$ cat config.mk
export PLATFORM = ihp-sg13g2
export DESIGN_NAME = adc_frame_reader
export DESIGN_NICKNAME = d
export VERILOG_FILES = /design/src/rtl/adc_frame_reader.sv
export SDC_FILE = /design/constraint.sdc
export NUM_CORES = 1
export LEC_CHECK = 0
export CORE_ASPECT_RATIO = 1.2
export CORE_MARGIN = 20
export CORE_UTILIZATION = 55
export DETAILED_ROUTE_END_ITERATION = 10
export DONT_BUFFER_PORTS = 1
export MAX_ROUTING_LAYER = Metal4
export PLACE_DENSITY = 0.73
export SLEW_MARGIN = 10
export SYNTH_ARGS = -nofsm -noshare
export SYNTH_HDL_FRONTEND = slang
export SYNTH_SLANG_ARGS = --single-unit
export TNS_END_PERCENT = 100
$ cat constraint.sdc
create_clock -name Clk -period 1.9 [get_ports Clk]
set_input_delay 0.38 -clock Clk [delete_from_list [all_inputs] [get_ports Clk]]
set_output_delay 0.38 -clock Clk [all_outputs]
set_load 0.005 [all_outputs]
$ cat src/rtl/adc_frame_reader.sv
// adc_frame_reader
// ----------------
// Drains one captured frame from the ADC capture FIFO after the capture stage
// reports end-of-capture. The frame goes out on a valid/ready byte stream in
// this order:
//   1. the header byte;
//   2. two bytes per sample, high byte first, zero padded;
//   3. an XOR checksum of the sample bytes.
// A one-cycle re-arm pulse then lets the capture stage start the next
// acquisition.
//
// Ports
//   Clk         system clock, rising edge
//   Reset       asynchronous, active-high reset
//   Cap_end     capture complete (level); a rising edge starts a frame
//   Fifo_empty  capture FIFO empty flag
//   Fifo_q      FIFO read data, valid the cycle after Fifo_rdreq
//   Fifo_rdreq  FIFO read strobe (single-cycle pulses)
//   Tx_data     stream byte (registered)
//   Tx_valid    stream byte valid (registered)
//   Tx_ready    sink accepts the byte when Tx_valid && Tx_ready
//   Frame_busy  high from the header byte through the checksum byte
//   Frame_done  one-cycle pulse after the checksum is accepted
//   Cap_rearm   one-cycle pulse, coincident with Frame_done
//   Sample_cnt  samples sent in the last or current frame
module adc_frame_reader #(
    parameter int          DATA_W    = 10,    // 9..16
    parameter int          FRAME_LEN = 1024,
    parameter int          CNT_W     = 11,    // must hold FRAME_LEN
    parameter logic [7:0]  HEADER    = 8'hA5
) (
    input  logic              Clk,
    input  logic              Reset,
    input  logic              Cap_end,
    input  logic              Fifo_empty,
    input  logic [DATA_W-1:0] Fifo_q,
    output logic              Fifo_rdreq,
    output logic [7:0]        Tx_data,
    output logic              Tx_valid,
    input  logic              Tx_ready,
    output logic              Frame_busy,
    output logic              Frame_done,
    output logic              Cap_rearm,
    output logic [CNT_W-1:0]  Sample_cnt
);

    typedef enum logic [2:0] {
        ST_IDLE,
        ST_HDR,
        ST_RD,
        ST_LATCH,
        ST_HI,
        ST_LO,
        ST_CHK,
        ST_DONE
    } state_t;

    state_t             state_reg;
    logic               cap_end_prev_reg;
    logic [7:0]         checksum_reg;
    logic [7:0]         sample_lo_reg;
    logic [7:0]         tx_data_reg;
    logic               tx_valid_reg;
    logic               frame_busy_reg;
    logic               frame_done_reg;
    logic               cap_rearm_reg;
    logic [CNT_W-1:0]   sample_cnt_reg;

    // Zero-extend to 16 bits so the high byte is {pad, sample[DATA_W-1:8]}
    // for every legal DATA_W without a zero-width replication at DATA_W=16.
    logic [15:0]        fifo_q_ext;
    logic [CNT_W-1:0]   cnt_inc;
    logic               last_sample;
    logic [7:0]         checksum_after_byte;
    logic               start_frame;

    assign fifo_q_ext          = 16'(Fifo_q);
    assign cnt_inc             = sample_cnt_reg + CNT_W'(1);
    assign last_sample         = (cnt_inc == CNT_W'(FRAME_LEN));
    assign checksum_after_byte = checksum_reg ^ tx_data_reg;
    assign start_frame         = Cap_end && !cap_end_prev_reg && !Fifo_empty;

    // The read strobe must coincide with RD and depend on Fifo_empty in that
    // same cycle, so it is decoded from state rather than registered.
    assign Fifo_rdreq = (state_reg == ST_RD) && !Fifo_empty;

    assign Tx_data    = tx_data_reg;
    assign Tx_valid   = tx_valid_reg;
    assign Frame_busy = frame_busy_reg;
    assign Frame_done = frame_done_reg;
    assign Cap_rearm  = cap_rearm_reg;
    assign Sample_cnt = sample_cnt_reg;

    always_ff @(posedge Clk or posedge Reset) begin
        if (Reset) begin
            state_reg        <= ST_IDLE;
            cap_end_prev_reg <= 1'b0;
            checksum_reg     <= 8'h00;
            sample_lo_reg    <= 8'h00;
            tx_data_reg      <= 8'h00;
            tx_valid_reg     <= 1'b0;
            frame_busy_reg   <= 1'b0;
            frame_done_reg   <= 1'b0;
            cap_rearm_reg    <= 1'b0;
            sample_cnt_reg   <= '0;
        end else begin
            cap_end_prev_reg <= Cap_end;
            frame_done_reg   <= 1'b0;
            cap_rearm_reg    <= 1'b0;

            case (state_reg)
                ST_IDLE: begin
                    // Only a fresh edge seen while idle starts a frame; a held
                    // level or an edge during a frame never retriggers.
                    if (start_frame) begin
                        state_reg      <= ST_HDR;
                        tx_data_reg    <= HEADER;
                        tx_valid_reg   <= 1'b1;
                        frame_busy_reg <= 1'b1;
                        checksum_reg   <= 8'h00;
                        sample_cnt_reg <= '0;
                    end
                end

                ST_HDR: begin
                    if (Tx_ready) begin
                        tx_valid_reg <= 1'b0;
                        state_reg    <= ST_RD;
                    end
                end

                ST_RD: begin
                    // An empty FIFO here ends a short frame early.
                    if (Fifo_empty) begin
                        tx_data_reg  <= checksum_reg;
                        tx_valid_reg <= 1'b1;
                        state_reg    <= ST_CHK;
                    end else begin
                        state_reg <= ST_LATCH;
                    end
                end

                ST_LATCH: begin
                    // Fifo_q is valid now. Only the low byte needs keeping; the
                    // high byte goes straight into the output register.
                    sample_lo_reg <= fifo_q_ext[7:0];
                    tx_data_reg   <= fifo_q_ext[15:8];
                    tx_valid_reg  <= 1'b1;
                    state_reg     <= ST_HI;
                end

                ST_HI: begin
                    if (Tx_ready) begin
                        checksum_reg <= checksum_after_byte;
                        tx_data_reg  <= sample_lo_reg;
                        state_reg    <= ST_LO;
                    end
                end

                ST_LO: begin
                    if (Tx_ready) begin
                        checksum_reg   <= checksum_after_byte;
                        sample_cnt_reg <= cnt_inc;
                        if (last_sample) begin
                            // Valid stays high straight into the checksum byte.
                            tx_data_reg <= checksum_after_byte;
                            state_reg   <= ST_CHK;
                        end else begin
                            tx_valid_reg <= 1'b0;
                            state_reg    <= ST_RD;
                        end
                    end
                end

                ST_CHK: begin
                    if (Tx_ready) begin
                        tx_valid_reg   <= 1'b0;
                        frame_busy_reg <= 1'b0;
                        frame_done_reg <= 1'b1;
                        cap_rearm_reg  <= 1'b1;
                        state_reg      <= ST_DONE;
                    end
                end

                ST_DONE: begin
                    state_reg <= ST_IDLE;
                end

                default: begin
                    state_reg <= ST_IDLE;
                end
            endcase
        end
    end

endmodule
==> impl_results.md, run 1 <==
* Sw Pwr at ~1.0 mW
* YS warnings at 1
* Routability cong. at ~0.61
* Post CTS Setup Buffer Count at 0
* Top cell type's share of synthesized area at 49.3%
* Post-CTS Resized at 0
* Maximum clock path buffer count at 2
* Worst Path Arrival at ~1100 ps
* Hold depth at 0
* Clk sinks at between 40 and 50
* Part of the Yosys area used for sequential elements at approximately half
* Total negative setup slack at 0 ps
* Mapped Cells at between 200 and 250
* CP startpoint kind: flip-flop
* Max FO, Critical Path at 7
* Pwr Density at between 700 and 800 nW/µm²
* Syn Std Cell Area at 4170 µm²
* Cell taking the most area after synthesis: dfrbpq_1
* Total GRT Usage at under 10%
* Average wire per cell in the routed design at between 20 and 30 µm
* Leak pwr at roughly 200 nW
* Worst EP required at around 1500 ps
* Crit. End Element: output pin
* R2R cell count at 5
* Synth cell count leaders: 42 x dfrbpq_1, 34 x o21ai_1, 23 x nor2_1, 19 x mux2_1, 17 x a21oi_1
* RSZ-0062 raised after global routing: no
* Worst-path clk slew at 40 ps
* Crit share post-route at between 70 and 80%
* Overall die width at roughly 120 µm
* WL Metal4 at 68 µm
* Commonest register cell after synthesis: dfrbpq_1
* CTS Hold Bufs at 0
* Hold WC Path Type: input pin to flip-flop
* Design area at between 4000 and 5000 µm²
* Metal3 wire len at 3.31 mm
* Worst Skew at 1.73 ps
* Height of the die at 135 µm
* Initial core utilization at between 50% and 60%
* Metal2 Wirelength at slightly below 4 mm
* Inserted Clock Buffers at 9
* Clock network power share at between 10% and 20%
* Drt initial violations at 70
* Max reg flops at 11
* Port bufs at 0
* Fin. Hold Viols at 0
* HPWL after DPL at about 5.5 mm
* First-pass GRT wire length at ~12 mm
* Mapped Avg Cell Area at roughly 17 µm²
* Flop pwr share at between 50% and 60%
* Antenna-violating nets left at 0
* Hold Startpoint: Cap_end
* Die area at around 16000 µm²
* #FFs+latches synth at 42
* Cell internal pwr at 2.34 mW
* Most numerous cell in the Yosys netlist: dfrbpq_1
* Core Region at about 7200 µm²
* Vias at between 1.5k and 2k
* Worst r2r src: Sample_cnt[1]$_DFFE_PP0P_
* Worst Tran Pin Value at roughly 280 ps
* Syn_nets at roughly 260
* Total power at 3.35 mW
* Ant diodes at 0
* Comb pwr share at 34.4%
* Max-fanout violation count at 0
* DR pass1 iterations at 4
* Reg2reg end: Tx_data[7]$_DFFE_PP0P_
* Synth area leaders: dfrbpq_1 49%, mux2_1 8.3%, o21ai_1 7.4%, nor2_1 4.0%, a21oi_1 3.7%
* Placed Instances at ~250
* Detailed Route WL at around 7.3 mm
* Pin count of the biggest net entering global routing at 9
* Num rows at 24
* N_taps at 0
* Gr ovfl total at 0
* Proportion of layout cells with a drive suffix above 1 at between 6 and 7%
* H-tree depth at 3
* Area growth from synthesis to layout at 4.74%
* Max Cap Viol at 0
* Fmax at 0.683 GHz
* Worst ir drop on vdd at 6500 µV
* CTS tree: done
* Worst skew pair latency at 230 ps
* Drc violations at 0
* CTS root buf: buf_4
* Fillers at around 380
* Period minus WS final at 1460 ps
* # setup viols final at 0
* DR vias/cell at slightly below 7
* Flop2flop setup slack at around 460 ps
* Post-route insts no fill at about 270
* Final nets at ~280
* Initial antenna violation count at 0
* Kind of critical path: flip-flop to output pin
* Max_slew headroom at just under 90%
* Sw Share at a little under a third
* Worst hold endpoint: cap_end_prev_reg$_DFF_PP0_
* # IOs at 39
* Slew Viols, Final at 0
* Placed Area at 4210 µm²
* Status: finished clean
* Distinct cells, synth at 36
* Vias in the first global route at about 1.8k
* WHS at approximately 180 ps
-- placed cells by master, fill, tap and decap left out, drive strengths merged --
master / Yosys / routed
dfrbpq: 42 / 42
o21ai: 34 / 34
buf: 11 / 31
nor2: 23 / 23
mux2: 19 / 19
a21oi: 18 / 18
nand2b: 16 / 16
nand2: 12 / 12
inv: 4 / 10
a21o: 8 / 8
nand3: 7 / 7
a22oi: 7 / 7
or3: 5 / 5
nor3: 5 / 5
and2: 4 / 4
xnor2: 4 / 4
nor2b: 4 / 4
nand3b: 3 / 3
and4: 3 / 3
nand4: 2 / 2
and3: 2 / 2
a221oi: 2 / 2
or4: 2 / 2
nor4: 2 / 2
or2: 1 / 1
xor2: 1 / 1
-- power by group through the flow --
| stage | Combinational [mW] | Sequential (mW) | Clock, mW |
|---|---|---|---|
| 2_1_floorplan | 0.956 | 1.77 | 0 |
| 3_3_place_gp | 1.12 | 1.83 | 0 |
| 3_5_place_dp | 1.13 | 1.83 | 0 |
| 4_1_cts | 1.14 | 1.82 | 0.396 |
| 5_1_grt | 1.27 | 1.85 | 0.427 |
| 6_report | 1.15 | 1.81 | 0.386 |
-- critical path: stages, from the launching register on --
cell	delay, ps
dfrbpq_1	210
buf_1	140
buf_1	150
nand2b_1	150
nor3_1	210
-- routing by layer --
layer | track usage (%) | up-vias | part of all wire (%)
Metal1 | - | 945 | -
Metal2 | 16.8 | 843 | 54
Metal3 | 10.3 | 29 | 45
Metal4 | 0.0302 | 0 | 0.93
Metal5 | - | - | 0
-- area by class of cell --
type	count	area (µm²)	share of cell area, %
Clock buffer	9	131	2.99
Multi-Input combinational cell	184	1970	45.1
Inverter	4	21.8	0.498
Sequential cell	42	2060	47.1
Clock inverter	6	32.7	0.747
Timing Repair Buffer	22	160	3.65
-- worst max path at each step --
stage / start / end
detailed placement: Sample_cnt[1]$_DFFE_PP0P_ / Tx_data[7]$_DFFE_PP0P_
finish: state_reg[0]$_DFFE_PP0P_ / Fifo_rdreq
global route: state_reg[0]$_DFFE_PP0P_ / Fifo_rdreq
floorplan: Reset / Cap_rearm$_DFF_PP0_
global placement: Sample_cnt[1]$_DFFE_PP0P_ / Tx_data[2]$_DFFE_PP0P_
CTS: state_reg[0]$_DFFE_PP0P_ / Fifo_rdreq
-- through the flow --
stage,worst slack (ps),utilization [%]
floorplan,580,-
global placement,490,58.6
detailed placement,470,58.6
CTS,414,60.9
global route,337,60.9
finish,437,60.9
-- cells by family (layout without fill, tap and decap cells) --
kind of cell           count (synthesis)  in the layout  synth area share [%]
buffers and inverters                 15             41                  3.52
AO/OA/AOI/OAI                         69             69                  16.4
XOR/XNOR                               5              5                  1.74
AND/OR/NAND/NOR                       91             91                  20.8
flip-flops                            42             42                  49.3
multiplexers                          19             19                  8.26
No activity file was read; power rests on OpenSTA's default activity.
==> run 2, diff against run 1 <==
==> constraint.sdc (replaced) <==
create_clock -name Clk -period 1.39 [get_ports Clk]
set_input_delay 0.278 -clock Clk [delete_from_list [all_inputs] [get_ports Clk]]
set_output_delay 0.278 -clock Clk [all_outputs]
set_load 0.005 [all_outputs]
==> impl_results.md, run 2 (synthesis gave the netlist of run 1 again) <==
* Leak pwr at 190 nW (-3.0%)
* Most frequent cells in the layout: 42 x dfrbpq_1, 34 x o21ai_1, 32 x buf_1, 23 x nor2_1, 19 x mux2_1
* # setup viols final at 0 (unchanged)
* Worst Path Arrival at 1380 ps (+300 ps)
* Post CTS Setup Buffer Count at 0 (unchanged)
* Fin. Hold Viols at 0 (unchanged)
* First-pass GRT wire length at 12.0 mm (+4.4%)
* Core Region at 7190 µm² (unchanged)
* Pwr Density at 1040 nW/µm² (+35%)
* Die area at 16200 µm² (unchanged)
* CTS root buf: buf_4
* Total power at 4.65 mW (+39%)
* DR pass1 iterations at 4 (unchanged)
* Hold WC Path Type: input pin to flip-flop
* Max reg flops at 11 (unchanged)
* Period minus WS final at about 1300 ps
* WHS at 78.4 ps (-99.8 ps)
* Final nets at 292 (+5.0%)
* Kind of critical path: flip-flop to flip-flop
* Drt initial violations at 111 (+59%)
* N_taps at 0 (unchanged)
* Port bufs at 0 (unchanged)
* DR vias/cell at 6.73 (-1.2%)
* Crit share post-route at between 90% and 100%
* Initial core utilization at 58.1% (unchanged)
* Hold depth at 0 (unchanged)
* Height of the die at 135 µm (unchanged)
* Metal2 Wirelength at 3.99 mm (+2.0%)
* Initial antenna violation count at 0 (unchanged)
* RSZ-0062 raised after global routing: no
* Worst Skew at 5.99 ps (+4.27 ps)
* Max FO, Critical Path at 8 (+1)
* Vias at 1890 (+4.0%)
* Worst ir drop on vdd at 7090 µV (+9.2%)
* HPWL after DPL at 5.65 mm (+3.5%)
* Max Cap Viol at 0 (unchanged)
* Vias in the first global route at 1907 (+7.5%)
* Max-fanout violation count at 0 (unchanged)
* Slew Viols, Final at 0 (unchanged)
* Antenna-violating nets left at 0 (unchanged)
* Detailed Route WL at 7.58 mm (+3.9%)
* H-tree depth at 3 (unchanged)
* Num rows at 24 (unchanged)
* CTS Hold Bufs at 0 (unchanged)
* Worst-path clk slew at 50 ps (about the same)
* Ant diodes at 0 (unchanged)
* WL Metal4 at 229 µm (+240%)
* # IOs at 39 (unchanged)
* Area growth from synthesis to layout at 7.47%
* Maximum clock path buffer count at 2 (unchanged)
* Status: finished clean
* Worst Tran Pin Value at 262 ps (-16.5 ps)
* R2R cell count at 6 (+1)
* Worst EP required at 1500 ps (-20 ps)
* Total GRT Usage at 9.52% (+0.33 points)
* Metal3 wire len at 3.36 mm (+1.4%)
* CTS tree: done
* Fmax at 0.790 GHz
* Clk sinks at 42 (unchanged)
* Proportion of layout cells with a drive suffix above 1 at 7.47% (+1.1 points)
* CP startpoint kind: flip-flop
* Routability cong. at 0.609 (about the same)
* Overall die width at 120 µm (unchanged)
* Max_slew headroom at 89.6% (+0.66 points)
* Total negative setup slack at 0 ps (unchanged)
* Worst skew pair latency at 230 ps (about the same)
* Drc violations at 0 (unchanged)
* Pin count of the biggest net entering global routing at 9 (unchanged)
* Average wire per cell in the routed design at 27.0 µm (-1.3%)
* Gr ovfl total at 0 (unchanged)
* Crit. End Element: flip-flop
* Most common cell after layout, fill and taps aside: dfrbpq_1
* Post-CTS Resized at 0 (unchanged)
* Inserted Clock Buffers at 9 (unchanged)
[run 2: changes by cell type in the layout (fill, tap and decap cells not counted), sizes merged]
cell  change
buf      +14
[run 2: critical path, stage by stage (launching register included)]
cell and delay, ps:
dfrbpq_1 250, and3_1 170, and4_1 240, a21oi_2 80
or3_1 150, buf_4 120, mux2_1 140
[run 2: path summary, 6_finish.rpt]
kind | slack [ps] | start | endpoint
worst min-delay path | 80 | Cap_end | cap_end_prev_reg$_DFF_PP0_
max in group asynchronous | 720 | Reset | Sample_cnt[1]$_DFFE_PP0P_
worst max register to register | 120 | Sample_cnt[8]$_DFFE_PP0P_ | Tx_data[1]$_DFFE_PP0P_
worst max-delay path | 120 | Sample_cnt[8]$_DFFE_PP0P_ | Tx_data[1]$_DFFE_PP0P_
min in group asynchronous | 250 | Reset | sample_lo_reg[0]$_DFFE_PP0P_
worst min register to register | 320 | checksum_reg[6]$_DFFE_PP0P_ | checksum_reg[6]$_DFFE_PP0P_
[run 2: per-stage QoR]
step / setup slack (ps) / std cells / util (%) / area [µm²]
after floorplan: 153 / 241 / - / 4170
after global placement: 151 / 266 / 60.2 / 4320
after detailed placement: 135 / 266 / 60.2 / 4320
after CTS: 114 / 281 / 62.4 / 4490
after global routing: 16.6 / 281 / 62.4 / 4490
final: 124 / 281 / 62.4 / 4490
[run 2: layout make-up]
cell class	instances	area, µm²
fill	372	2700
sequential	42	2060
multi-input combinational	184	1970
timing repair buffer	36	274
clock buffer	9	131
clock inverter	6	32.7
inverter	4	21.8
[run 2: metal layers]
layer	track usage, %	part of all wire (%)
Metal2	17.5	53
Metal3	10.6	44
Metal4	0.0302	3.0
Metal5	-	0
[run 2: power by group]
part	switching, mW	internal (mW)
sequential	0.238	2.22
clock	0.276	0.251
combinational	0.878	0.794
==> run 3, diff against run 2 <==
--- a/config.mk
+++ b/config.mk
@@ -5,14 +5,14 @@
 export SDC_FILE = /design/constraint.sdc
 export NUM_CORES = 1
 export LEC_CHECK = 0
+export BUFFER_PORTS_ARGS = -buffer_cell sg13g2_buf_4
 export CORE_ASPECT_RATIO = 1.2
 export CORE_MARGIN = 20
 export CORE_UTILIZATION = 55
 export DETAILED_ROUTE_END_ITERATION = 10
-export DONT_BUFFER_PORTS = 1
 export MAX_ROUTING_LAYER = Metal4
-export PLACE_DENSITY = 0.73
-export SLEW_MARGIN = 10
+export PLACE_DENSITY_LB_ADDON = 0.3
+export SLEW_MARGIN = 20
 export SYNTH_ARGS = -nofsm -noshare
 export SYNTH_HDL_FRONTEND = slang
 export SYNTH_SLANG_ARGS = --single-unit
==> impl_results.md, run 3 (synthesis gave the netlist of run 1 again) <==
* Detailed Route WL at 8.00 mm (+5.5%)
* Comb pwr share at 37.9% (+2.0 points)
* Gr ovfl total at 0 (unchanged)
* Final core occ at 69.7% (+7.2 points)
* Worst EP required at 1490 ps (about the same)
* Routability cong. at 0.607 (-0.31%)
* Period minus WS final at 1290 ps (+23.0 ps)
* Worst Skew at 8.66 ps (+2.67 ps)
* Flop pwr share at 51.0% (-1.7 points)
* Worst Path Arrival at 1390 ps (about the same)
* CP startpoint kind: flip-flop
* Status: finished clean
* Vias in the first global route at 1913 (+0.31%)
* Ant diodes at 0 (unchanged)
* Num rows at 24 (unchanged)
* Most frequent cells in the layout: 48 x buf_4, 42 x dfrbpq_1, 34 x o21ai_1, 26 x buf_1, 23 x nor2_1
* WHS at 133 ps (+54.3 ps)
* Initial antenna violation count at 0 (unchanged)
* Antenna-violating nets left at 0 (unchanged)
* RSZ-0062 raised after global routing: no
* Crit share post-route at 92.7% (+1.7 points)
* Proportion of layout cells with a drive suffix above 1 at 19.4% (+12 points)
* Fin. Hold Viols at 0 (unchanged)
* Flop2flop setup slack at 100 ps (-20 ps)
* Clk sinks at 42 (unchanged)
* Placed Area at 4840 µm² (+12%)
* Total GRT Usage at 9.86% (+0.34 points)
* Sw Pwr at 1.44 mW (+3.8%)
* Crit path from: state_reg[2]$_DFFE_PP0P_
* Fmax at 0.776 GHz (-1.8%)
* Fillers at 338 (-9.1%)
* Max reg flops at 11 (unchanged)
* DP Worst Slack at 57.7 ps (-77.1 ps)
* Height of the die at 135 µm (unchanged)
* Worst ir drop on vdd at 14800 µV (+110%)
* CTS tree: done
* Total negative setup slack at 0 ps (unchanged)
* Initial core utilization at 58.1% (unchanged)
* Design area at 5010 µm² (+12%)
* Max Cap Viol at 0 (unchanged)
* # setup viols final at 0 (unchanged)
* Core Region at 7190 µm² (unchanged)
* Worst Tran Pin Value at 252 ps (-9.61 ps)
* Maximum clock path buffer count at 2 (unchanged)
* Clock network power share at 11.1% (-0.2 points)
* Final nets at 325 (+11%)
* Placed Instances at 299 (+12%)
* Die area at 16200 µm² (unchanged)
* Cell internal pwr at 3.39 mW (+3.9%)
* Leak pwr at 171 nW (-10%)
* Drt initial violations at 155 (+40%)
* Max_slew headroom at 89.9% (+0.38 points)
* Worst-path clk slew at 50 ps (about the same)
* Max FO, Critical Path at 6 (-2)
* Kind of critical path: flip-flop to flip-flop
* Crit. End Element: flip-flop
* Hold Startpoint: Cap_end
* Worst setup margin at 101 ps (-23.0 ps)
* Total power at 4.83 mW (+3.9%)
* Pin count of the biggest net entering global routing at 9 (unchanged)
* Overall die width at 120 µm (unchanged)
* Sw Share at 29.9% (about the same)
* Worst r2r src: state_reg[2]$_DFFE_PP0P_
* Slew Viols, Final at 0 (unchanged)
* Inserted Clock Buffers at 9 (unchanged)
* Most common cell after layout, fill and taps aside: buf_4
* Hold WC Path Type: input pin to flip-flop
* H-tree depth at 3 (unchanged)
* DR pass1 iterations at 4 (unchanged)
* Worst skew pair latency at 230 ps (about the same)
* Vias at 1998 (+5.7%)
* # IOs at 39 (unchanged)
* HPWL after DPL at 6.05 mm (+7.2%)
* Area growth from synthesis to layout at 19.9%
* Post-route insts no fill at 314 (+12%)
* Port bufs at 38 (+38)
* Drc violations at 0 (unchanged)
* Average wire per cell in the routed design at 25.5 µm (-5.6%)
* Pwr Density at 965 nW/µm² (-6.9%)
* DR vias/cell at 6.36 (-5.4%)
* Multi-input gate area in the final layout at 1970 µm² (about the same)
* N_taps at 0 (unchanged)
* Max-fanout violation count at 0 (unchanged)
* Sequential cell area at 2060 µm² (unchanged)
* First-pass GRT wire length at 12.4 mm (+2.9%)
* CTS root buf: buf_4
-- run 3: cell count changes in the layout (fill, tap and decap cells not counted), sizes merged --
| cell | change |
|---|---|
| buf | +33 |
-- run 3: worst paths after layout --
kind                                              end  depth (start not counted)
setup / recovery            Sample_cnt[2]$_DFFE_PP0P_                          7
hold / removal             cap_end_prev_reg$_DFF_PP0_                          1
setup reg to reg            Sample_cnt[2]$_DFFE_PP0P_                          7
hold reg to reg                Frame_busy$_DFFE_PP0P_                          2
max in group asynchronous   Sample_cnt[6]$_DFFE_PP0P_                          4
min in group asynchronous      Tx_data[2]$_DFFE_PP0P_                          2
-- run 3: layout make-up --
| cell class | count | area share, % |
|---|---|---|
| clock buffer | 9 | 2.61 |
| clock inverter | 6 | 0.652 |
| inverter | 4 | 0.435 |
| multi-input combinational | 184 | 39.4 |
| sequential | 42 | 41.1 |
| timing repair buffer | 69 | 15.8 |
-- run 3: power by group through the flow --
stage / Sequential, mW / Clock (mW) / Combinational (mW)
floorplan: 2.41 / 0 / 1.31
global placement: 2.47 / 0 / 1.76
detailed placement: 2.47 / 0 / 1.82
CTS: 2.46 / 0.553 / 1.82
global route: 2.50 / 0.588 / 2.00
finish: 2.46 / 0.536 / 1.83
-- run 3: metal layers --
| layer | global-route usage, % | wire length, µm |
|---|---|---|
| Metal2 | 18.9 | 4160 |
| Metal3 | 10.4 | 3470 |
| Metal4 | 0 | 366 |
| Metal5 | - | 0 |
-- run 3: timing repair --
item	4_1_cts	5_1_grt
setup endpoints to repair	0	12
setup buffers	0	0
hold buffers	0	0
resized for setup	0	2
-- run 3: critical path: stages (launching register included) --
cell,delay (ps)
dfrbpq_1,210
buf_1,110
or3_1,180
a21oi_1,160
or3_1,210
buf_1,140
o21ai_1,90
o21ai_1,50
